Note: the PDK is modified. The flow below ran on ASAP7 with modified .lib files, in which the cells' delays, pin capacitances and power were randomly rescaled. The results are therefore not those of the original ASAP7. The other PDK files (.lef, .gds, wire RC) are unchanged.

[config.mk]
export PLATFORM = asap7
export DESIGN_NAME = uart_rx_core
export DESIGN_NICKNAME = d
export VERILOG_FILES = /design/src/rtl/uart_pkg.sv /design/src/rtl/uart_baud_tick.sv /design/src/rtl/uart_rx_core.sv
export SDC_FILE = /design/constraint.sdc
export NUM_CORES = 1
export LEC_CHECK = 0
export ABC_AREA = 1
export BUFFER_PORTS_ARGS = -buffer_cell BUFx3_ASAP7_75t_R
export CAP_MARGIN = 20
export CORE_MARGIN = 1.5
export CORE_UTILIZATION = 55
export CORNER = TC
export DETAILED_ROUTE_END_ITERATION = 10
export HOLD_SLACK_MARGIN = 2.0
export PLACE_DENSITY = 0.75
export SLEW_MARGIN = 5
export SYNTH_ARGS = -nofsm -noshare
export SYNTH_HDL_FRONTEND = slang
export SYNTH_HIERARCHICAL = 1
export SYNTH_MINIMUM_KEEP_SIZE = 0
export SYNTH_SLANG_ARGS = --single-unit
export TC_NLDM_LIB_FILES = /design/modified/asap7sc7p5t_AO_RVT_TT_nldm_211120.lib /design/modified/asap7sc7p5t_INVBUF_RVT_TT_nldm_220122.lib /design/modified/asap7sc7p5t_OA_RVT_TT_nldm_211120.lib /design/modified/asap7sc7p5t_SIMPLE_RVT_TT_nldm_211120.lib /design/modified/asap7sc7p5t_SEQ_RVT_TT_nldm_220123.lib
[constraint.sdc]
# times in ps, capacitances in fF
create_clock -name clk -period 936 [get_ports clk]
set_clock_uncertainty 5 [all_clocks]
set_input_delay 140.4 -clock clk [delete_from_list [all_inputs] [get_ports clk]]
set_output_delay 140.4 -clock clk [all_outputs]
set_load 10 [all_outputs]
[src/rtl/uart_pkg.sv]
// Shared UART definitions: parity modes, receiver FSM states and the baud divisor helper.
// Reused by the parametrised transmitter.
package uart_pkg;

    localparam int PAR_NONE = 0;
    localparam int PAR_EVEN = 1;
    localparam int PAR_ODD  = 2;

    typedef enum logic [2:0] {
        ST_IDLE,
        ST_START,
        ST_DATA,
        ST_PARITY,
        ST_STOP
    } rx_state_t;

    // Oversampling tick divisor, integer floor.
    function automatic int calc_div(input int clk_freq, input int baud, input int oversample);
        return clk_freq / (baud * oversample);
    endfunction

endpackage

[src/rtl/uart_baud_tick.sv]
// Restartable tick divider: one-cycle tick every DIV clocks, realigned by restart.
module uart_baud_tick #(
    parameter int DIV = 10
) (
    input  logic clk,
    input  logic rstn,
    input  logic restart,
    output logic tick
);

    localparam int CW = (DIV > 1) ? $clog2(DIV) : 1;

    logic [CW-1:0] cnt;

    // A restart zeroes the count so the first tick lands DIV clocks later.
    always_ff @(posedge clk or negedge rstn) begin
        if (!rstn) begin
            cnt <= '0;
        end else if (restart || tick) begin
            cnt <= '0;
        end else begin
            cnt <= cnt + 1'b1;
        end
    end

    assign tick = (cnt == CW'(DIV - 1)) && !restart;

endmodule

[src/rtl/uart_rx_core.sv]
// Parametrised UART receiver: 2-flop sync, oversampled 3-sample majority vote,
// optional parity, 1-2 stop bits, ready/valid holding register with overrun flag.
module uart_rx_core
    import uart_pkg::*;
#(
    parameter int CLK_FREQ   = 50_000_000,
    parameter int BAUD       = 9600,
    parameter int OVERSAMPLE = 16,
    parameter int DATA_BITS  = 8,
    parameter int PARITY     = 0,
    parameter int STOP_BITS  = 1
) (
    input  logic                 clk,
    input  logic                 rstn,
    input  logic                 rx_pin_in,
    input  logic                 rx_en_sig,
    output logic [DATA_BITS-1:0] rx_data,
    output logic                 rx_valid,
    input  logic                 rx_ready,
    output logic                 parity_err,
    output logic                 frame_err,
    output logic                 overrun_err,
    output logic                 busy
);

    localparam int DIV = calc_div(CLK_FREQ, BAUD, OVERSAMPLE);
    localparam int SW  = $clog2(OVERSAMPLE);
    localparam logic [SW-1:0] S_LO  = SW'(OVERSAMPLE / 2 - 1);
    localparam logic [SW-1:0] S_MID = SW'(OVERSAMPLE / 2);
    localparam logic [SW-1:0] S_HI  = SW'(OVERSAMPLE / 2 + 1);
    localparam logic [SW-1:0] S_END = SW'(OVERSAMPLE - 1);
    localparam logic PAR_FLIP = 1'(PARITY == PAR_ODD);

    if (DIV < 2) begin : g_div_check
        $error("uart_rx_core: CLK_FREQ/(BAUD*OVERSAMPLE) must be at least 2");
    end
    if (OVERSAMPLE < 8 || (OVERSAMPLE % 2) != 0) begin : g_os_check
        $error("uart_rx_core: OVERSAMPLE must be even and at least 8");
    end
    if (DATA_BITS < 5 || DATA_BITS > 8 || STOP_BITS < 1 || STOP_BITS > 2) begin : g_fmt_check
        $error("uart_rx_core: unsupported frame format");
    end

    rx_state_t state, state_nxt;

    logic [1:0]           sync_q;
    logic                 line_prev;
    logic                 line;
    logic                 fall;
    logic                 restart;
    logic                 tick;
    logic [SW-1:0]        s_cnt;
    logic [SW-1:0]        tick_s;
    logic [1:0]           samp;
    logic                 decision;
    logic                 dec_tick;
    logic                 end_tick;
    logic [3:0]           bit_cnt;
    logic [DATA_BITS-1:0] shift_reg;
    logic                 par_err_q;
    logic                 stop_err_q;
    logic                 deliver;

    uart_baud_tick #(.DIV(DIV)) u_tick (
        .clk     (clk),
        .rstn    (rstn),
        .restart (restart),
        .tick    (tick)
    );

    assign line     = sync_q[1];
    assign fall     = line_prev && !line;
    assign tick_s   = (s_cnt == S_END) ? '0 : s_cnt + 1'b1;
    assign dec_tick = tick && (tick_s == S_HI);
    assign end_tick = tick && (tick_s == S_END);
    assign decision = (samp[0] & samp[1]) | (samp[0] & line) | (samp[1] & line);
    assign busy     = (state != ST_IDLE);

    // Synchroniser idles high so a reset never looks like a start edge.
    always_ff @(posedge clk or negedge rstn) begin
        if (!rstn) begin
            sync_q    <= 2'b11;
            line_prev <= 1'b1;
            state     <= ST_IDLE;
        end else begin
            sync_q    <= {sync_q[0], rx_pin_in};
            line_prev <= line;
            state     <= state_nxt;
        end
    end

    always_comb begin
        state_nxt = state;
        restart   = 1'b0;
        deliver   = 1'b0;
        case (state)
            ST_IDLE: begin
                if (fall && rx_en_sig) begin
                    state_nxt = ST_START;
                    restart   = 1'b1;
                end
            end
            ST_START: begin
                if (dec_tick && decision) begin
                    state_nxt = ST_IDLE;
                end else if (end_tick) begin
                    state_nxt = ST_DATA;
                end
            end
            ST_DATA: begin
                if (end_tick && bit_cnt == 4'(DATA_BITS - 1)) begin
                    state_nxt = (PARITY != PAR_NONE) ? ST_PARITY : ST_STOP;
                end
            end
            ST_PARITY: begin
                if (end_tick) begin
                    state_nxt = ST_STOP;
                end
            end
            ST_STOP: begin
                // Deliver mid-stop so the next start edge can be caught immediately.
                if (dec_tick && bit_cnt == 4'(STOP_BITS - 1)) begin
                    state_nxt = ST_IDLE;
                    deliver   = 1'b1;
                end
            end
            default: state_nxt = ST_IDLE;
        endcase
    end

    always_ff @(posedge clk or negedge rstn) begin
        if (!rstn) begin
            s_cnt      <= '0;
            samp       <= 2'b11;
            bit_cnt    <= '0;
            shift_reg  <= '0;
            par_err_q  <= 1'b0;
            stop_err_q <= 1'b0;
        end else begin
            if (restart) begin
                s_cnt <= '0;
            end else if (tick) begin
                s_cnt <= tick_s;
            end

            if (tick && tick_s == S_LO) samp[0] <= line;
            if (tick && tick_s == S_MID) samp[1] <= line;

            if (state_nxt != state) begin
                bit_cnt <= '0;
            end else if (end_tick && (state == ST_DATA || state == ST_STOP)) begin
                bit_cnt <= bit_cnt + 1'b1;
            end

            if (state == ST_DATA && dec_tick) begin
                shift_reg <= {decision, shift_reg[DATA_BITS-1:1]};
            end

            if (restart) begin
                par_err_q  <= 1'b0;
                stop_err_q <= 1'b0;
            end else begin
                if (state == ST_PARITY && dec_tick) begin
                    par_err_q <= decision ^ (^shift_reg) ^ PAR_FLIP;
                end
                if (state == ST_STOP && dec_tick && !decision) begin
                    stop_err_q <= 1'b1;
                end
            end
        end
    end

    // A full holding register drops the new frame unless it is being read this cycle.
    always_ff @(posedge clk or negedge rstn) begin
        if (!rstn) begin
            rx_data     <= '0;
            rx_valid    <= 1'b0;
            parity_err  <= 1'b0;
            frame_err   <= 1'b0;
            overrun_err <= 1'b0;
        end else begin
            overrun_err <= deliver && rx_valid && !rx_ready;
            if (deliver && (!rx_valid || rx_ready)) begin
                rx_data    <= shift_reg;
                parity_err <= par_err_q;
                frame_err  <= stop_err_q | ~decision;
                rx_valid   <= 1'b1;
            end else if (rx_valid && rx_ready) begin
                rx_valid <= 1'b0;
            end
        end
    end

endmodule
[asap7_excerpts/config.mk]
# From asap7/config.mk (excerpt)
# The design's config.mk overrides what is set with ?=.
export DONT_USE_CELLS          = *x1p*_ASAP7* *xp*_ASAP7*
export DONT_USE_CELLS          += SDF* ICG*
export IO_PLACER_H             ?= M4
export IO_PLACER_V             ?= M5
export PLACE_DENSITY ?= 0.60
export MIN_ROUTING_LAYER       ?= M2
export MIN_CLK_ROUTING_LAYER   ?= M4
export MAX_ROUTING_LAYER       ?= M7
[asap7_excerpts/tech.lef]
# From asap7/lef/asap7_tech_1x_201209.lef (excerpt)
LAYER M1
  TYPE ROUTING ;
  DIRECTION VERTICAL ;
  PITCH 0.036 ;
  WIDTH 0.018 ;
END M1
LAYER M2
  TYPE ROUTING ;
  DIRECTION HORIZONTAL ;
  WIDTH 0.018 ;
  PITCH 0.045 0.036 ;
END M2
LAYER M3
  TYPE ROUTING ;
  DIRECTION VERTICAL ;
  PITCH 0.036 ;
  WIDTH 0.018 ;
END M3
LAYER M4
  TYPE ROUTING ;
  DIRECTION HORIZONTAL ;
  PITCH 0.048 ;
  WIDTH 0.024 ;
END M4
LAYER M5
  TYPE ROUTING ;
  DIRECTION VERTICAL ;
  PITCH 0.048 ;
  WIDTH 0.024 ;
END M5
LAYER M6
  TYPE ROUTING ;
  DIRECTION HORIZONTAL ;
  PITCH 0.064 ;
  WIDTH 0.032 ;
END M6
LAYER M7
  TYPE ROUTING ;
  DIRECTION VERTICAL ;
  PITCH 0.064 ;
  WIDTH 0.032 ;
  TYPE ROUTING ;
  DIRECTION VERTICAL ;
END M7
# From asap7/lef/asap7sc7p5t_28_R_1x_220121a.lef (excerpt)
SITE asap7sc7p5t
  CLASS CORE ;
  SIZE 0.054 BY 0.270 ;
END asap7sc7p5t
[asap7_excerpts/setRC.tcl]
# From asap7/setRC.tcl (excerpt)
# Resistance in kohm and capacitance in fF, per um of wire. Final timing uses extracted values instead.
set_layer_rc -layer M2 -resistance 4.62311E-02 -capacitance 1.84542E-01
set_layer_rc -layer M3 -resistance 3.63251E-02 -capacitance 1.53955E-01
set_layer_rc -layer M4 -resistance 2.03083E-02 -capacitance 1.89434E-01
set_layer_rc -layer M5 -resistance 1.93005E-02 -capacitance 1.71593E-01
set_layer_rc -layer M6 -resistance 1.18619E-02 -capacitance 1.76146E-01
set_layer_rc -layer M7 -resistance 1.25311E-02 -capacitance 1.47030E-01
set_wire_rc -signal -resistance 3.23151E-02 -capacitance 1.73323E-01
set_wire_rc -clock -resistance 5.13971E-02 -capacitance 1.44549E-01
[asap7_excerpts/modified/cells.lib]
/* modified .lib (not the original values) */
/* Excerpt of the modified library that the flow read. It holds, for a selection of cell families,
   the type with the most total area after synthesis (run 1). Some cells of the worst setup path
   after synthesis (run 1) are included. Some of that path's arcs have their delay table, with only
   the index points near the path's slews and loads. Where several tables fit an arc's edges, the
   slowest sets its delay; tables that set no delay on this path are left out. The other tables are
   samples, cut to their first index points. All files have the units and conditions of the first.
   Everything else is left out. */
/* /design/modified/asap7sc7p5t_AO_RVT_TT_nldm_211120.lib (modified) */
library (asap7sc7p5t_AO_RVT_TT_nldm_211120) {
  delay_model : table_lookup;
  capacitive_load_unit (1,ff);
  leakage_power_unit : "1pW";
  time_unit : "1ps";
  voltage_unit : "1V";
  input_threshold_pct_fall : 50;
  input_threshold_pct_rise : 50;
  nom_voltage : 0.7;
  output_threshold_pct_fall : 50;
  output_threshold_pct_rise : 50;
  slew_lower_threshold_pct_fall : 10;
  slew_lower_threshold_pct_rise : 10;
  slew_upper_threshold_pct_fall : 90;
  slew_upper_threshold_pct_rise : 90;
  lu_table_template (delay_template_7x7_x1) {
    variable_1 : input_net_transition;
    variable_2 : total_output_net_capacitance;
  }
  cell (AOI21x1_ASAP7_75t_R) {
    area : 0.11664;
    leakage_power () {
      value : 146.003;
    }
    pin (Y) {
      direction : output;
      function : "(!A1 * !B) + (!A2 * !B)";
      timing () {
        related_pin : "B";
        timing_sense : negative_unate;
        timing_type : combinational;
        when : "(A1 * !A2)";
        cell_fall (delay_template_7x7_x1) {
          index_1 ("5, 10, 20");
          index_2 ("1.44, 2.88, 5.76");
          values ( \
            "7.73639, 11.0399, 17.5275", \
            "9.29183, 12.6849, 19.2233", \
            "12.1212, 15.7575, 22.3076" \
          );
        }
      }
    }
    pin (A1) {
      direction : input;
      capacitance : 1.09027;
      rise_capacitance : 1.07685;
      fall_capacitance : 1.09027;
    }
    pin (A2) {
      direction : input;
      capacitance : 0.944023;
      rise_capacitance : 0.944023;
      fall_capacitance : 0.943216;
    }
    pin (B) {
      direction : input;
      capacitance : 1.11168;
      rise_capacitance : 1.11168;
      fall_capacitance : 1.10975;
    }
  }
}
/* /design/modified/asap7sc7p5t_INVBUF_RVT_TT_nldm_220122.lib (modified) */
library (asap7sc7p5t_INVBUF_RVT_TT_nldm_211120) {
  lu_table_template (delay_template_7x7_x1) {
    variable_1 : input_net_transition;
    variable_2 : total_output_net_capacitance;
  }
  power_lut_template (power_template_7x7_x1) {
    variable_1 : input_transition_time;
    variable_2 : total_output_net_capacitance;
  }
  cell (BUFx12f_ASAP7_75t_R) {
    area : 0.26244;
    leakage_power () {
      value : 663.021;
    }
    pin (Y) {
      direction : output;
      function : "A";
    }
    pin (A) {
      direction : input;
      capacitance : 2.78803;
      rise_capacitance : 2.78803;
      fall_capacitance : 2.78628;
    }
  }
  cell (BUFx6f_ASAP7_75t_R) {
    area : 0.1458;
    pin (Y) {
      direction : output;
      function : "A";
      timing () {
        related_pin : "A";
        timing_sense : positive_unate;
        timing_type : combinational;
        cell_rise (delay_template_7x7_x1) {
          index_1 ("5, 10, 20");
          index_2 ("5.76, 11.52, 23.04");
          values ( \
            "20.0192, 24.9946, 34.2929", \
            "22.0386, 27.0211, 36.3187", \
            "25.8947, 30.8565, 40.1457" \
          );
        }
      }
    }
    pin (A) {
      direction : input;
      capacitance : 1.43142;
      rise_capacitance : 1.43001;
      fall_capacitance : 1.43142;
    }
  }
  cell (INVx1_ASAP7_75t_R) {
    area : 0.04374;
    leakage_power () {
      value : 53.7167;
    }
    pin (Y) {
      direction : output;
      function : "!A";
      timing () {
        related_pin : "A";
        timing_sense : negative_unate;
        timing_type : combinational;
        cell_fall (delay_template_7x7_x1) {
          index_1 ("10, 20, 40, 80");
          index_2 ("0.72, 1.44, 2.88");
          values ( \
            "4.93633, 6.50214, 9.49555", \
            "6.4679, 8.55955, 11.7771", \
            "8.49216, 11.4065, 15.7332", \
            "11.1088, 15.1795, 21.2458" \
          );
        }
      }
      internal_power () {
        related_pin : "A";
        rise_power (power_template_7x7_x1) {
          index_1 ("5, 10");
          index_2 ("0.72, 1.44");
          values ( \
            "0.0814559, 0.0835872", \
            "0.0778788, 0.0798895" \
          );
        }
      }
    }
    pin (A) {
      direction : input;
      capacitance : 0.743914;
      rise_capacitance : 0.743914;
      fall_capacitance : 0.743576;
    }
  }
}
/* /design/modified/asap7sc7p5t_OA_RVT_TT_nldm_211120.lib (modified) */
library (asap7sc7p5t_OA_RVT_TT_nldm_211120) {
  lu_table_template (delay_template_7x7_x1) {
    variable_1 : input_net_transition;
    variable_2 : total_output_net_capacitance;
  }
  cell (OAI21x1_ASAP7_75t_R) {
    area : 0.11664;
    leakage_power () {
      value : 152.693;
    }
    pin (Y) {
      direction : output;
      function : "(!A1 * !A2) + (!B)";
      timing () {
        related_pin : "B";
        timing_sense : negative_unate;
        timing_type : combinational;
        when : "(!A1 * A2)";
        cell_rise (delay_template_7x7_x1) {
          index_1 ("10, 20");
          index_2 ("0.72, 1.44, 2.88");
          values ( \
            "6.84228, 8.30283, 10.9271", \
            "9.05436, 11.0488, 14.2995" \
          );
        }
      }
    }
    pin (A1) {
      direction : input;
      capacitance : 1.45724;
      rise_capacitance : 1.45724;
      fall_capacitance : 1.43714;
    }
    pin (A2) {
      direction : input;
      capacitance : 1.24777;
      rise_capacitance : 1.24777;
      fall_capacitance : 1.24767;
    }
    pin (B) {
      direction : input;
      capacitance : 1.6384;
      rise_capacitance : 1.6356;
      fall_capacitance : 1.6384;
    }
  }
}
/* /design/modified/asap7sc7p5t_SIMPLE_RVT_TT_nldm_211120.lib (modified) */
library (asap7sc7p5t_SIMPLE_RVT_TT_nldm_211120) {
  lu_table_template (delay_template_7x7_x1) {
    variable_1 : input_net_transition;
    variable_2 : total_output_net_capacitance;
  }
  power_lut_template (power_template_7x7_x1) {
    variable_1 : input_transition_time;
    variable_2 : total_output_net_capacitance;
  }
  cell (AND2x2_ASAP7_75t_R) {
    area : 0.08748;
    leakage_power () {
      value : 197.718;
    }
    pin (Y) {
      direction : output;
      function : "(A * B)";
      timing () {
        related_pin : "A";
        timing_sense : positive_unate;
        timing_type : combinational;
        cell_rise (delay_template_7x7_x1) {
          index_1 ("5, 10");
          index_2 ("1.44, 2.88, 5.76");
          values ( \
            "18.0519, 21.3806, 27.164", \
            "19.1771, 22.4958, 28.3015" \
          );
        }
      }
    }
    pin (A) {
      direction : input;
      capacitance : 0.599324;
      rise_capacitance : 0.599324;
      fall_capacitance : 0.582928;
    }
    pin (B) {
      direction : input;
      capacitance : 0.652639;
      rise_capacitance : 0.652271;
      fall_capacitance : 0.652639;
    }
  }
  cell (MAJx2_ASAP7_75t_R) {
    area : 0.13122;
    leakage_power () {
      value : 165.178;
    }
    pin (Y) {
      direction : output;
      function : "(A * B) + (A * C) + (B * C)";
      timing () {
        related_pin : "A";
        timing_sense : positive_unate;
        timing_type : combinational;
        cell_rise (delay_template_7x7_x1) {
          index_1 ("5, 10, 20");
          index_2 ("1.44, 2.88");
          values ( \
            "14.8284, 17.4597", \
            "15.8378, 18.4638", \
            "18.0512, 20.667" \
          );
        }
      }
    }
    pin (A) {
      direction : input;
      capacitance : 0.519928;
      rise_capacitance : 0.519611;
      fall_capacitance : 0.519928;
    }
    pin (B) {
      direction : input;
      capacitance : 0.981108;
      rise_capacitance : 0.97333;
      fall_capacitance : 0.981108;
    }
    pin (C) {
      direction : input;
      capacitance : 0.834339;
      rise_capacitance : 0.834339;
      fall_capacitance : 0.833615;
    }
  }
  cell (NAND2x1_ASAP7_75t_R) {
    area : 0.08748;
    leakage_power () {
      value : 81.1996;
    }
    pin (Y) {
      direction : output;
      function : "(!A) + (!B)";
      internal_power () {
        related_pin : "B";
        rise_power (power_template_7x7_x1) {
          index_1 ("5, 10");
          index_2 ("0.72, 1.44, 2.88");
          values ( \
            "0.164811, 0.171367, 0.176677", \
            "0.158327, 0.163464, 0.169405" \
          );
        }
      }
    }
    pin (A) {
      direction : input;
      capacitance : 1.11891;
      rise_capacitance : 1.11891;
      fall_capacitance : 1.07799;
    }
    pin (B) {
      direction : input;
      capacitance : 1.11907;
      rise_capacitance : 1.11739;
      fall_capacitance : 1.11907;
    }
  }
  cell (NAND3x1_ASAP7_75t_R) {
    area : 0.16038;
    pin (Y) {
      direction : output;
      function : "(!A) + (!B) + (!C)";
      timing () {
        related_pin : "C";
        timing_sense : negative_unate;
        timing_type : combinational;
        cell_fall (delay_template_7x7_x1) {
          index_1 ("5, 10");
          index_2 ("2.88, 5.76, 11.52");
          values ( \
            "11.7516, 18.0281, 30.5579", \
            "12.7296, 19.0144, 31.5496" \
          );
        }
      }
    }
    pin (A) {
      direction : input;
      capacitance : 1.46175;
      rise_capacitance : 1.46051;
      fall_capacitance : 1.46175;
    }
    pin (B) {
      direction : input;
      capacitance : 1.42417;
      rise_capacitance : 1.42417;
      fall_capacitance : 1.3641;
    }
    pin (C) {
      direction : input;
      capacitance : 1.36504;
      rise_capacitance : 1.36504;
      fall_capacitance : 1.2993;
    }
  }
  cell (NOR2x1_ASAP7_75t_R) {
    area : 0.08748;
    leakage_power () {
      value : 89.4485;
    }
    pin (Y) {
      direction : output;
      function : "(!A * !B)";
    }
    pin (A) {
      direction : input;
      capacitance : 1.1816;
      rise_capacitance : 1.13722;
      fall_capacitance : 1.1816;
    }
    pin (B) {
      direction : input;
      capacitance : 1.20027;
      rise_capacitance : 1.20027;
      fall_capacitance : 1.19736;
    }
  }
  cell (NOR2x2_ASAP7_75t_R) {
    area : 0.1458;
    pin (Y) {
      direction : output;
      function : "(!A * !B)";
      timing () {
        related_pin : "A";
        timing_sense : negative_unate;
        timing_type : combinational;
        cell_rise (delay_template_7x7_x1) {
          index_1 ("20, 40, 80");
          index_2 ("5.76, 11.52, 23.04");
          values ( \
            "26.781, 40.3753, 67.4014", \
            "32.6347, 46.7659, 73.8119", \
            "41.1049, 57.9587, 86.7715" \
          );
        }
      }
    }
    pin (A) {
      direction : input;
      capacitance : 2.27833;
      rise_capacitance : 2.19792;
      fall_capacitance : 2.27833;
    }
    pin (B) {
      direction : input;
      capacitance : 2.41998;
      rise_capacitance : 2.41998;
      fall_capacitance : 2.41135;
    }
  }
  cell (OR3x1_ASAP7_75t_R) {
    area : 0.08748;
    leakage_power () {
      value : 77.0535;
    }
    pin (Y) {
      direction : output;
      function : "(A) + (B) + (C)";
      timing () {
        related_pin : "A";
        timing_sense : positive_unate;
        timing_type : combinational;
        cell_rise (delay_template_7x7_x1) {
          index_1 ("5, 10, 20");
          index_2 ("0.72, 1.44");
          values ( \
            "15.5665, 19.147", \
            "17.5271, 21.1008", \
            "20.8908, 24.4732" \
          );
        }
      }
    }
    pin (A) {
      direction : input;
      capacitance : 0.786707;
      rise_capacitance : 0.786707;
      fall_capacitance : 0.783918;
    }
    pin (B) {
      direction : input;
      capacitance : 0.735572;
      rise_capacitance : 0.720518;
      fall_capacitance : 0.735572;
    }
    pin (C) {
      direction : input;
      capacitance : 0.735953;
      rise_capacitance : 0.719494;
      fall_capacitance : 0.735953;
    }
  }
  cell (TIEHIx1_ASAP7_75t_R) {
    area : 0.04374;
    leakage_power () {
      value : 1.20126;
    }
    pin (H) {
      direction : output;
      function : "1";
    }
  }
  cell (XOR2x2_ASAP7_75t_R) {
    area : 0.16038;
    leakage_power () {
      value : 296.726;
    }
    pin (Y) {
      direction : output;
      function : "(A * !B) + (!A * B)";
      timing () {
        related_pin : "A";
        timing_sense : positive_unate;
        timing_type : combinational;
        when : "!B";
        cell_rise (delay_template_7x7_x1) {
          index_1 ("5, 10, 20");
          index_2 ("1.44, 2.88");
          values ( \
            "25.3091, 29.6014", \
            "26.6344, 30.9238", \
            "29.092, 33.3613" \
          );
        }
      }
    }
    pin (A) {
      direction : input;
      capacitance : 0.920837;
      rise_capacitance : 0.839147;
      fall_capacitance : 0.920837;
    }
    pin (B) {
      direction : input;
      capacitance : 0.972031;
      rise_capacitance : 0.972031;
      fall_capacitance : 0.964337;
    }
  }
}
/* /design/modified/asap7sc7p5t_SEQ_RVT_TT_nldm_220123.lib (modified) */
library (asap7sc7p5t_SEQ_RVT_TT_nldm_220123) {
  lu_table_template (delay_template_7x7) {
    variable_1 : input_net_transition;
    variable_2 : total_output_net_capacitance;
  }
  power_lut_template (passive_power_template_7x1) {
    variable_1 : input_transition_time;
  }
  cell (DFFASRHQNx1_ASAP7_75t_R) {
    area : 0.37908;
    leakage_power () {
      value : 328.953;
    }
    pin (QN) {
      direction : output;
      function : "IQN";
      timing () {
        related_pin : "CLK";
        timing_sense : non_unate;
        timing_type : rising_edge;
        cell_rise (delay_template_7x7) {
          index_1 ("5, 10");
          index_2 ("0.72, 1.44");
          values ( \
            "34.3616, 37.8366", \
            "35.5172, 38.9911" \
          );
        }
      }
    }
    pin (CLK) {
      direction : input;
      capacitance : 0.523076;
      rise_capacitance : 0.523076;
      fall_capacitance : 0.521038;
      internal_power () {
        when : "(!D * !RESETN * !SETN * !QN)";
        rise_power (passive_power_template_7x1) {
          index_1 ("5, 10");
          values ( \
            "0.176229, 0.174311" \
          );
        }
      }
    }
    pin (D) {
      direction : input;
      capacitance : 0.634697;
      rise_capacitance : 0.634697;
      fall_capacitance : 0.631393;
    }
    pin (RESETN) {
      direction : input;
      capacitance : 0.835963;
      rise_capacitance : 0.835963;
      fall_capacitance : 0.833176;
    }
    pin (SETN) {
      direction : input;
      capacitance : 1.21978;
      rise_capacitance : 1.21728;
      fall_capacitance : 1.21978;
    }
    ff (IQN,IQNN) {
      clear : "!SETN";
      clocked_on : "CLK";
      next_state : "!D";
      preset : "!RESETN";
    }
  }
}
(results with the modified .lib)
== Word-level counts from Yosys, hierarchy flattened ==
Index checks and enable logic that the tools add are counted.

* Bits in registers: 47
* Bits of input ports: 5
* Output and inout port bits: 13
* Logic and storage cells: 98

* $add $sub $neg: 3
* Equality and inequality tests: 12
* Multiplexer cells: 23
* Bitwise operators: 8
* Reductions and logical operators: 36

{| class="wikitable"
|+ Operators by type and width
! operator !! count
|-
| 4-bit 2-to-1 mux || 5
|-
| 1-bit logical AND || 19
|-
| 3-bit 2-to-1 mux || 6
|-
| 4-bit equality test (second input constant) || 4
|-
| 3-bit one-hot mux with 5 select lines || 1
|-
| 1-bit 2-to-1 mux || 10
|-
| 2-bit nonzero test || 5
|-
| 9-bit by 1-bit adder with 9-bit output (second input constant) || 1
|-
| 9-bit equality test (second input constant) || 1
|-
| 9-bit 2-to-1 mux || 1
|-
| 4-bit by 1-bit adder with 4-bit output (second input constant) || 2
|-
| 4-bit by 3-bit equality test with 1-bit output (second input constant) || 2
|-
| 8-bit XOR reduction || 1
|-
| 3-bit by 2-bit equality test with 1-bit output (second input constant) || 2
|-
| 1-bit zero test || 5
|-
| 4-bit zero test || 1
|-
| 1-bit AND || 3
|-
| 3-bit by 1-bit equality test with 1-bit output (second input constant) || 1
|-
| 3-bit equality test (second input constant) || 1
|-
| 3-bit zero test || 1
|-
| 1-bit logical OR || 3
|-
| 3-bit != test || 1
|-
| 1-bit bitwise OR || 3
|-
| 3-bit nonzero test || 1
|-
| 2 further kinds || 2
|}

== Logic depth before layout (Yosys ltp) ==
Gate-level depths: netlist (run 1).

* Depth in word-level cells: 13
* Mapped depth: 17
* Gate-level depth less buffers: 16

== By module ==
The synthesis (run 1) kept the hierarchy.

{| class="wikitable"
|+ By module, submodules not included
! module !! instances !! cells an instance !! area each (um2) !! seq. area each (um2)
|-
| uart_rx_core || 1 || 267 || 34.890 || 14.405
|-
| uart_baud_tick || 1 || 67 || 8.690 || 3.412
|}

== Worst setup path after synthesis (run 1) ==
No wires, ideal clock.

* Path type: input -> register
* Start point: in rx_en_sig
* End point: reg rx_data[1]
* Library setup time: 18.2 ps
* Data arrival time: 412.5 ps
* Data required time: 912.8 ps
* Path slack: 500.3 ps
* Cell stages on the path: 15
* Buffers on the path: 1
* Path through: NAND3x1 > NOR2x2 > NOR2x1 > NAND3x1 > NOR2x1 > NAND2x2 > INVx3 > NAND2x2 > AOI21x1 > NAND3x1 > INVx1 > NAND2x2 > BUFx6f > NAND2x1 > OAI21x1

* Longest elaborated chain between the ends: 10

{| class="wikitable"
|+ RTL lines
! item !! RTL line !! RTL
|-
| start, declared || uart_rx_core.sv:16 || <nowiki>input logic rx_en_sig,</nowiki>
|-
| 1-bit logical AND || uart_rx_core.sv:98 || <nowiki>if (fall && rx_en_sig) begin</nowiki>
|-
| 1-bit 2-to-1 mux || uart_rx_core.sv:98 ||
|-
| 1-bit 2-to-1 mux || uart_rx_core.sv:96 || <nowiki>case (state)</nowiki>
|-
| via restart || uart_rx_core.sv:50 || <nowiki>logic restart;</nowiki>
|-
| 1-bit zero test || uart_baud_tick.sv:26 || <nowiki>assign tick = (cnt == CW'(DIV - 1)) && !restart;</nowiki>
|-
| 1-bit logical AND || uart_baud_tick.sv:26 ||
|-
| via tick || uart_rx_core.sv:51 || <nowiki>logic tick;</nowiki>
|-
| 1-bit logical AND || uart_rx_core.sv:74 || <nowiki>assign dec_tick = tick && (tick_s == S_HI);</nowiki>
|-
| 1-bit logical AND || uart_rx_core.sv:122 || <nowiki>if (dec_tick && bit_cnt == 4'(STOP_BITS - 1)) begin</nowiki>
|-
| 1-bit 2-to-1 mux || uart_rx_core.sv:122 ||
|-
| 1-bit 2-to-1 mux || uart_rx_core.sv:96 ||
|-
| 1-bit logical AND || uart_rx_core.sv:183 || <nowiki>if (deliver && (!rx_valid || rx_ready)) begin</nowiki>
|-
| end signal, assigned || uart_rx_core.sv:184 || <nowiki>rx_data <= shift_reg;</nowiki>
|-
| end, declared || uart_rx_core.sv:17 || <nowiki>output logic [DATA_BITS-1:0] rx_data,</nowiki>
|}

The timed path passes the listed nets, and every way through them passes these cells.
A chain may end at the register's enable or synchronous reset.

== Worst setup path in the final report (run 1) ==
* Start point: in rx_en_sig
* End point: reg rx_data[3]

Same word-level chain as after synthesis.

== Use of the excerpt's cells after synthesis (run 1) ==
{| class="wikitable"
|+ Cells by type
! cell !! count !! total area (um2)
|-
| DFFASRHQNx1 || 47 || 17.817
|-
| NAND2x1 || 68 || 5.949
|-
| INVx1 || 78 || 3.412
|-
| NAND3x1 || 19 || 3.047
|-
| NOR2x1 || 20 || 1.750
|-
| AOI21x1 || 13 || 1.516
|-
| OAI21x1 || 13 || 1.516
|-
| XOR2x2 || 5 || 0.802
|-
| AND2x2 || 5 || 0.437
|-
| NOR2x2 || 3 || 0.437
|-
| OR3x1 || 5 || 0.437
|-
| BUFx12f || 1 || 0.262
|-
| BUFx6f || 1 || 0.146
|-
| MAJx2 || 1 || 0.131
|-
| TIEHIx1 || 2 || 0.087
|-
| types not in the excerpt (17) || 53 || 5.832
|-
| total || 334 || 43.580
|}

== Slew, load and delay along the worst setup path after synthesis (run 1) ==
No wires, ideal clock.

* Path type: input -> register
* Input arrival: 140.4 ps

{| class="wikitable"
|+ Arc by arc
! cell !! pins !! transitions !! input slew (ps) !! fanout !! output load (fF) !! cell delay (ps) !! output arrival (ps)
|-
| NAND3x1 || C -> Y || rise -> fall || 0.0 || 2 || 3.04 || 11.1 || 151.5
|-
| NOR2x2 || A -> Y || fall -> rise || 20.2 || 9 || 8.32 || 32.9 || 184.4
|-
| NOR2x1 || A -> Y || rise -> fall || 53.5 || 1 || 1.46 || 29.5 || 214.0
|-
| NAND3x1 || A -> Y || fall -> rise || 30.2 || 2 || 1.94 || 18.3 || 232.2
|-
| NOR2x1 || B -> Y || rise -> fall || 23.3 || 5 || 5.22 || 34.4 || 266.6
|-
| NAND2x2 || B -> Y || fall -> rise || 50.0 || 2 || 2.91 || 19.3 || 286.0
|-
| INVx3 || A -> Y || rise -> fall || 21.0 || 2 || 3.39 || 7.6 || 293.6
|-
| NAND2x2 || A -> Y || fall -> rise || 8.2 || 2 || 1.86 || 9.6 || 303.1
|-
| AOI21x1 || B -> Y || rise -> fall || 11.7 || 5 || 5.36 || 18.9 || 322.0
|-
| NAND3x1 || A -> Y || fall -> rise || 37.1 || 2 || 1.86 || 19.7 || 341.7
|-
| INVx1 || A -> Y || rise -> fall || 26.8 || 1 || 2.30 || 11.7 || 353.4
|-
| NAND2x2 || B -> Y || fall -> rise || 13.6 || 2 || 2.62 || 11.0 || 364.3
|-
| BUFx6f || A -> Y || rise -> rise || 15.4 || 10 || 11.17 || 28.8 || 393.1
|-
| NAND2x1 || B -> Y || rise -> fall || 24.2 || 1 || 1.64 || 11.4 || 404.5
|-
| OAI21x1 || B -> Y || fall -> rise || 16.1 || 1 || 0.63 || 8.0 || 412.5
|}

* Data arrival time: 412.5 ps
* Data required time: 912.8 ps
* Path slack: 500.3 ps

(results with the modified .lib)
==> metrics.txt, run 1 <==
layout cell share with drive strength beyond 1 16.92%; Cells after Synth 334; WL/cell 1.317 um; Max Fanout on Critical Path 20; I/O Buffers 17; RSZ-0062 raised after global routing false; Die H 11.90 um; Slew headroom 39.99%; pre-CTS setup slack 446.4 ps; Worst-Margin Slew 192.0 ps; status finished clean; CTS Buf Count 5; Ports 18; Netlist cell types 32; final period utilization 44.98%; Pwr Density 1331 nW/um2; GPL Wtd Cong 0.5037; DIE WIDTH 11.90 um; Synth top area share 40.88%; nets@finish 401; initial drt markers 30; Remaining DRCs 0; Worst-Skew Late Latency 70 ps; #FFs+latches synth 47; Reg2Reg Setup Slack 519 ps; Vias 2572; GRT Util Overall 5.772%; via density per instance 5.591; Hold Buf Count CTS 0; Syn. warnings 33; TNS Setup 0 ps; cts repair resizes 0; CTS Buffer Depth 2; fmax 2375 MHz; Arr. time, crit path 469 ps; number of flip-flops in the largest register 9; first-pass GRT wire length 1.070 mm; Hold Fails Final Rpt 0; synthesized area 43.58 um2; cell with the most instances after synthesis INVx1; slowest stage delay, CP 45 ps; CP Class in2reg; syn avg cell area 0.1305 um2; Final Critical Period 421.1 ps; leakage power 43.38 nW; area leader, netlist DFFASRHQNx1; CTS tree done; Layout area overhead 12.01%; synth top area cells DFFASRHQNx1, NAND2x1, INVx1; initial core utilization 56.96%; Worst Setup Start Kind primary input; Die ar. 141.6 um2; post-route ant nets 0; Final HPWL DP 472.3 um; commonest cells in the netlist INVx1, NAND2x1, DFFASRHQNx1, NOR2x1, NAND3x1; Critical Path RT 984 ps; Peak VDD IR 0.5792 mV; TritonCTS Sinks 47; Post-CTS Setup Inserts 0; sequential fraction of the synthesis area 40.88%; ant diodes 0; clock-pin transition on the worst setup and hold timing paths 53 ps; Overall Power 0.06497 mW; GRT overflow 0; H-Tree Depth 2; largest net degree at the start of global routing 48; # rows 32; Placeable Area 76.52 um2; final number of setup-violating endpoints 0; clk root buf BUFx2; Crit-path slowest cell NAND2x2; Pins Over Slew Limit 0; crit end category register; min-delay worst type reg2reg; Routed WL 606 um; Main synth FF type DFFASRHQNx1; Max-Cap Viols 0; TritonRoute pass-1 iters 3; Worst Slack Setup Final 514.9 ps; fraction of registers with async set/reset 100.0%; vias in the first global route 2477; CP cell instances BUFx3 > NAND3x1 > NOR2x2 > NOR2x1 > NAND3x1 > NOR2x1 > NAND2x2 > INVx3 > NAND2x2 > AOI21x1 > NAND3x1 > INVx1 > NAND2x2 > NAND2x1 > OAI21x1
[final cells by class]
class | count | area [um2]
Clock buffer | 7 | 0.7436
Inverter | 86 | 3.893
Tap cell | 64 | 1.866
Sequential cell | 47 | 17.82
Fill cell | 426 | 27.70
Timing Repair Buffer | 17 | 1.487
Tie cell | 47 | 2.056
Multi-Input combinational cell | 192 | 20.95
[worst max-delay path, delay by kind of cell]
| kind | cells | cell delay (ps) |
|---|---|---|
| buf+inv | 3 | 36 |
| compound gates | 2 | 30 |
| simple gates | 10 | 252 |
[cells by family (layout without fill, tap and decap cells)]
kind of cell | Yosys count | in the layout | synth area share [%]
AND/OR/NAND/NOR | 133 | 133 | 32.18
buffers and inverters | 93 | 110 | 10.84
AO/OA/AOI/OAI | 47 | 47 | 11.44
flip-flops | 47 | 47 | 40.88
XOR/XNOR | 11 | 11 | 4.149
other | 2 | 47 | 0.2007
adder cells (fa/ha/maj) | 1 | 1 | 0.3011
[where the power goes]
part	switching (mW)	total, mW	internal [mW]
logic	0.00309	0.00347	0.000353
clock network	0.0202	0.0329	0.0127
registers	0.000126	0.0286	0.0284
[final timing paths]
| kind | to | depth (start not counted) | startpoint |
|---|---|---|---|
| min in group asynchronous | u_tick/cnt[6] | 1 | rstn |
| worst max-delay path | rx_data[3] | 15 | rx_en_sig |
| worst max register to register | rx_data[3] | 16 | state[0] |
| max in group asynchronous | samp[0] | 1 | rstn |
| worst min register to register | sync_q[1] | 1 | sync_q[0] |
| worst min-delay path | sync_q[1] | 1 | sync_q[0] |
[routing by layer]
| layer | global-route usage, % | wire length (um) |
|---|---|---|
| M7 | 0 | 0 |
| M2 | 12.79 | 242 |
| M6 | 0 | 0 |
| M5 | 1.393 | 13 |
| M4 | 1.468 | 27 |
| M3 | 12.32 | 322 |
[stage by stage]
step | area [um2] | hold WS, ps | std cells | util [%]
after detailed placement | 48.07 | 26.17 | 453 | 62.82
after floorplan | 45.55 | 25.60 | 379 | -
after CTS | 48.81 | 23.71 | 460 | 63.80
after global routing | 48.81 | 24.84 | 460 | 63.80
after global placement | 48.07 | 26.11 | 453 | 62.82
final | 48.81 | 23.94 | 460 | 63.80
[placed cells by master (no fill, tap or decap)]
| cell | count |
|---|---|
| INVx2 | 7 |
| AND2x4 | 1 |
| OA21x2 | 5 |
| NAND2x2 | 6 |
| AO21x1 | 14 |
| BUFx2 | 5 |
| DFFASRHQNx1 | 47 |
| NOR2x1 | 20 |
| TIEHIx1 | 47 |
| MAJx2 | 1 |
| BUFx3 | 17 |
| AND2x2 | 5 |
| BUFx8 | 1 |
| INVx1 | 78 |
| NAND2x1 | 68 |
| XOR2x1 | 3 |
| NAND3x2 | 2 |
| AO21x2 | 1 |
| OR3x1 | 5 |
| OAI21x1 | 13 |
| AND3x1 | 1 |
| AOI21x1 | 13 |
| XNOR2x2 | 3 |
| OR2x2 | 2 |
| NOR2x2 | 3 |
| NAND3x1 | 19 |
| XOR2x2 | 5 |
| OA211x2 | 1 |
| BUFx10 | 1 |
| OR4x1 | 1 |
| INVx3 | 1 |
No activity file was read; power rests on OpenSTA's default activity.
==> run 2, diff against run 1 <==
- clock period: 936 -> 390 ps (I/O delays scaled with it)
(results with the modified .lib)
==> run 2 against run 1 <==
  * Critical path depth up 2
  * Final area up 0.51%
  * Via count up 0.82%
  * Highest routed layer unchanged
  * Largest cell class unchanged
  * Worst setup slack worse by 490 ps
==> metrics.txt, run 2 (same netlist as run 1, synthesis figures left out) <==
Remaining DRCs 0; Peak VDD IR 1.625 mV; GRT Util Overall 5.740%; Max-Cap Viols 0; number of flip-flops in the largest register 9; Layout area overhead 12.58%; Routed WL 616 um; TNS Setup 0 ps; RSZ-0062 raised after global routing false; nets@finish 406; via density per instance 5.564; CTS tree done; Max Fanout on Critical Path 5; fillers 432; WL/cell 1.322 um; I/O Buffers 17; Post-CTS Setup Inserts 0; Crit-path slowest cell DFFASRHQNx1; initial drt markers 70; TritonCTS Sinks 47; Pins Over Slew Limit 0; post-route ant nets 0; most common cell after layout, fill and taps aside INVx1; Vias 2593; Pwr Density 2950 nW/um2; Overall Power 0.1447 mW; Placeable Area 76.52 um2; GPL Wtd Cong 0.5158; Final HPWL DP 478.2 um; Worst Setup Start Kind register; first-pass GRT wire length 1.068 mm; status finished clean; clk root buf BUFx2; final period utilization 94.52%; TritonRoute pass-1 iters 4; Ports 18; fmax 2713 MHz; # rows 32; Final Critical Period 368.6 ps; CTS Buffer Depth 2; Hold Fails Final Rpt 0; leakage power 43.75 nW; ant diodes 0; fin area 49.06 um2; placed insts 456; Worst Slack Setup Final 21.38 ps; Worst-Skew Late Latency 71 ps; Arr. time, crit path 421 ps; Placement Cell Area 48.33 um2; vias in the first global route 2527; Worst-Margin Slew 188.0 ps; GRT overflow 0; Die H 11.90 um; layout cell share with drive strength beyond 1 18.16%; CP cell instances NAND2x1 > INVx1 > NAND2x2 > NOR2x2 > NOR2x1 > NAND3x1 > NOR2x1 > NAND2x2 > INVx3 > NAND2x2 > AOI21x1 > BUFx3 > AOI21x1 > AOI21x1 > INVx1 > NAND2x1 > NOR2x2; clock-pin transition on the worst setup and hold timing paths 56 ps; crit end category register; Hold Buf Count CTS 2; final number of setup-violating endpoints 0; Slew headroom 41.26%; Die ar. 141.6 um2; Post-Layout Cell Count 466; CTS Buf Count 5; Critical Path RT 442 ps; DIE WIDTH 11.90 um; most frequent cells in the layout INVx1, NAND2x1, DFFASRHQNx1, TIEHIx1; initial core utilization 56.96%; cts repair resizes 0; min-delay worst type in2reg; pre-CTS setup slack 25.20 ps; H-Tree Depth 2; largest net degree at the start of global routing 48; CP Class reg2reg; slowest stage delay, CP 57 ps
## run 2: cell count changes in the layout (fill, tap and decap cells not counted), sizes merged
cell	delta
BUF	+4
INV	+2
## run 2: layout make-up
| class | instances | area [um2] | share of cell area, % |
|---|---|---|---|
| clock buffers | 6 | 0.4374 | 0.8915 |
| clock inverters | 2 | 0.1458 | 0.2972 |
| inverters | 86 | 3.893 | 7.935 |
| multi-input cells | 192 | 20.95 | 42.70 |
| flip-flops and latches | 47 | 17.82 | 36.32 |
| well taps | 64 | 1.866 | 3.804 |
| tie cells | 47 | 2.056 | 4.190 |
| repair buffers | 22 | 1.895 | 3.863 |
## run 2: path summary, 6_finish.rpt
| path | from | end | slack (ps) | depth (start not counted) |
|---|---|---|---|---|
| setup / recovery | state[1] | bit_cnt[3] | 21 | 17 |
| hold / removal | rx_ready | overrun_err | 16 | 4 |
| setup reg to reg | state[1] | bit_cnt[3] | 21 | 17 |
| hold reg to reg | sync_q[0] | sync_q[1] | 23 | 1 |
| max in group asynchronous | rstn | samp[1] | 288 | 1 |
| min in group asynchronous | rstn | u_tick/cnt[5] | 26 | 1 |
## run 2: where the power goes
part           total, mW  internal, mW  switching [mW]
clock network     0.0675        0.0162          0.0513
logic            0.00858       0.00108         0.00746
registers         0.0687        0.0683        0.000351
total              0.145        0.0856          0.0591
## run 2: stage by stage
stage / utilization, % / hold WS [ps]
6_report: 64.12 / 16.17
5_1_grt: 64.12 / 14.72
4_1_cts: 64.12 / 15.97
3_5_place_dp: 63.17 / 26.33
3_3_place_gp: 63.17 / 25.81
2_1_floorplan: - / 25.60
## run 2: layer usage
layer | global-route usage [%] | vias to the layer above | share of wire [%] | wire length (um)
M5 | 1.423 | 0 | 2.3 | 14
M3 | 12.83 | 82 | 54 | 334
M2 | 12.02 | 1430 | 38 | 231
M7 | 0 | - | 0 | 0
M6 | 0 | 0 | 0 | 0
M4 | 1.410 | 18 | 5.7 | 35
M1 | - | 1063 | - | -
## run 2: worst max-delay path, delay by kind of cell (launching register included)
family                 cells  cell delay [ps]
AND/OR/NAND/NOR           10              171
buffers and inverters      4               74
flip-flops                 1               57
AO/OA/AOI/OAI              3               44
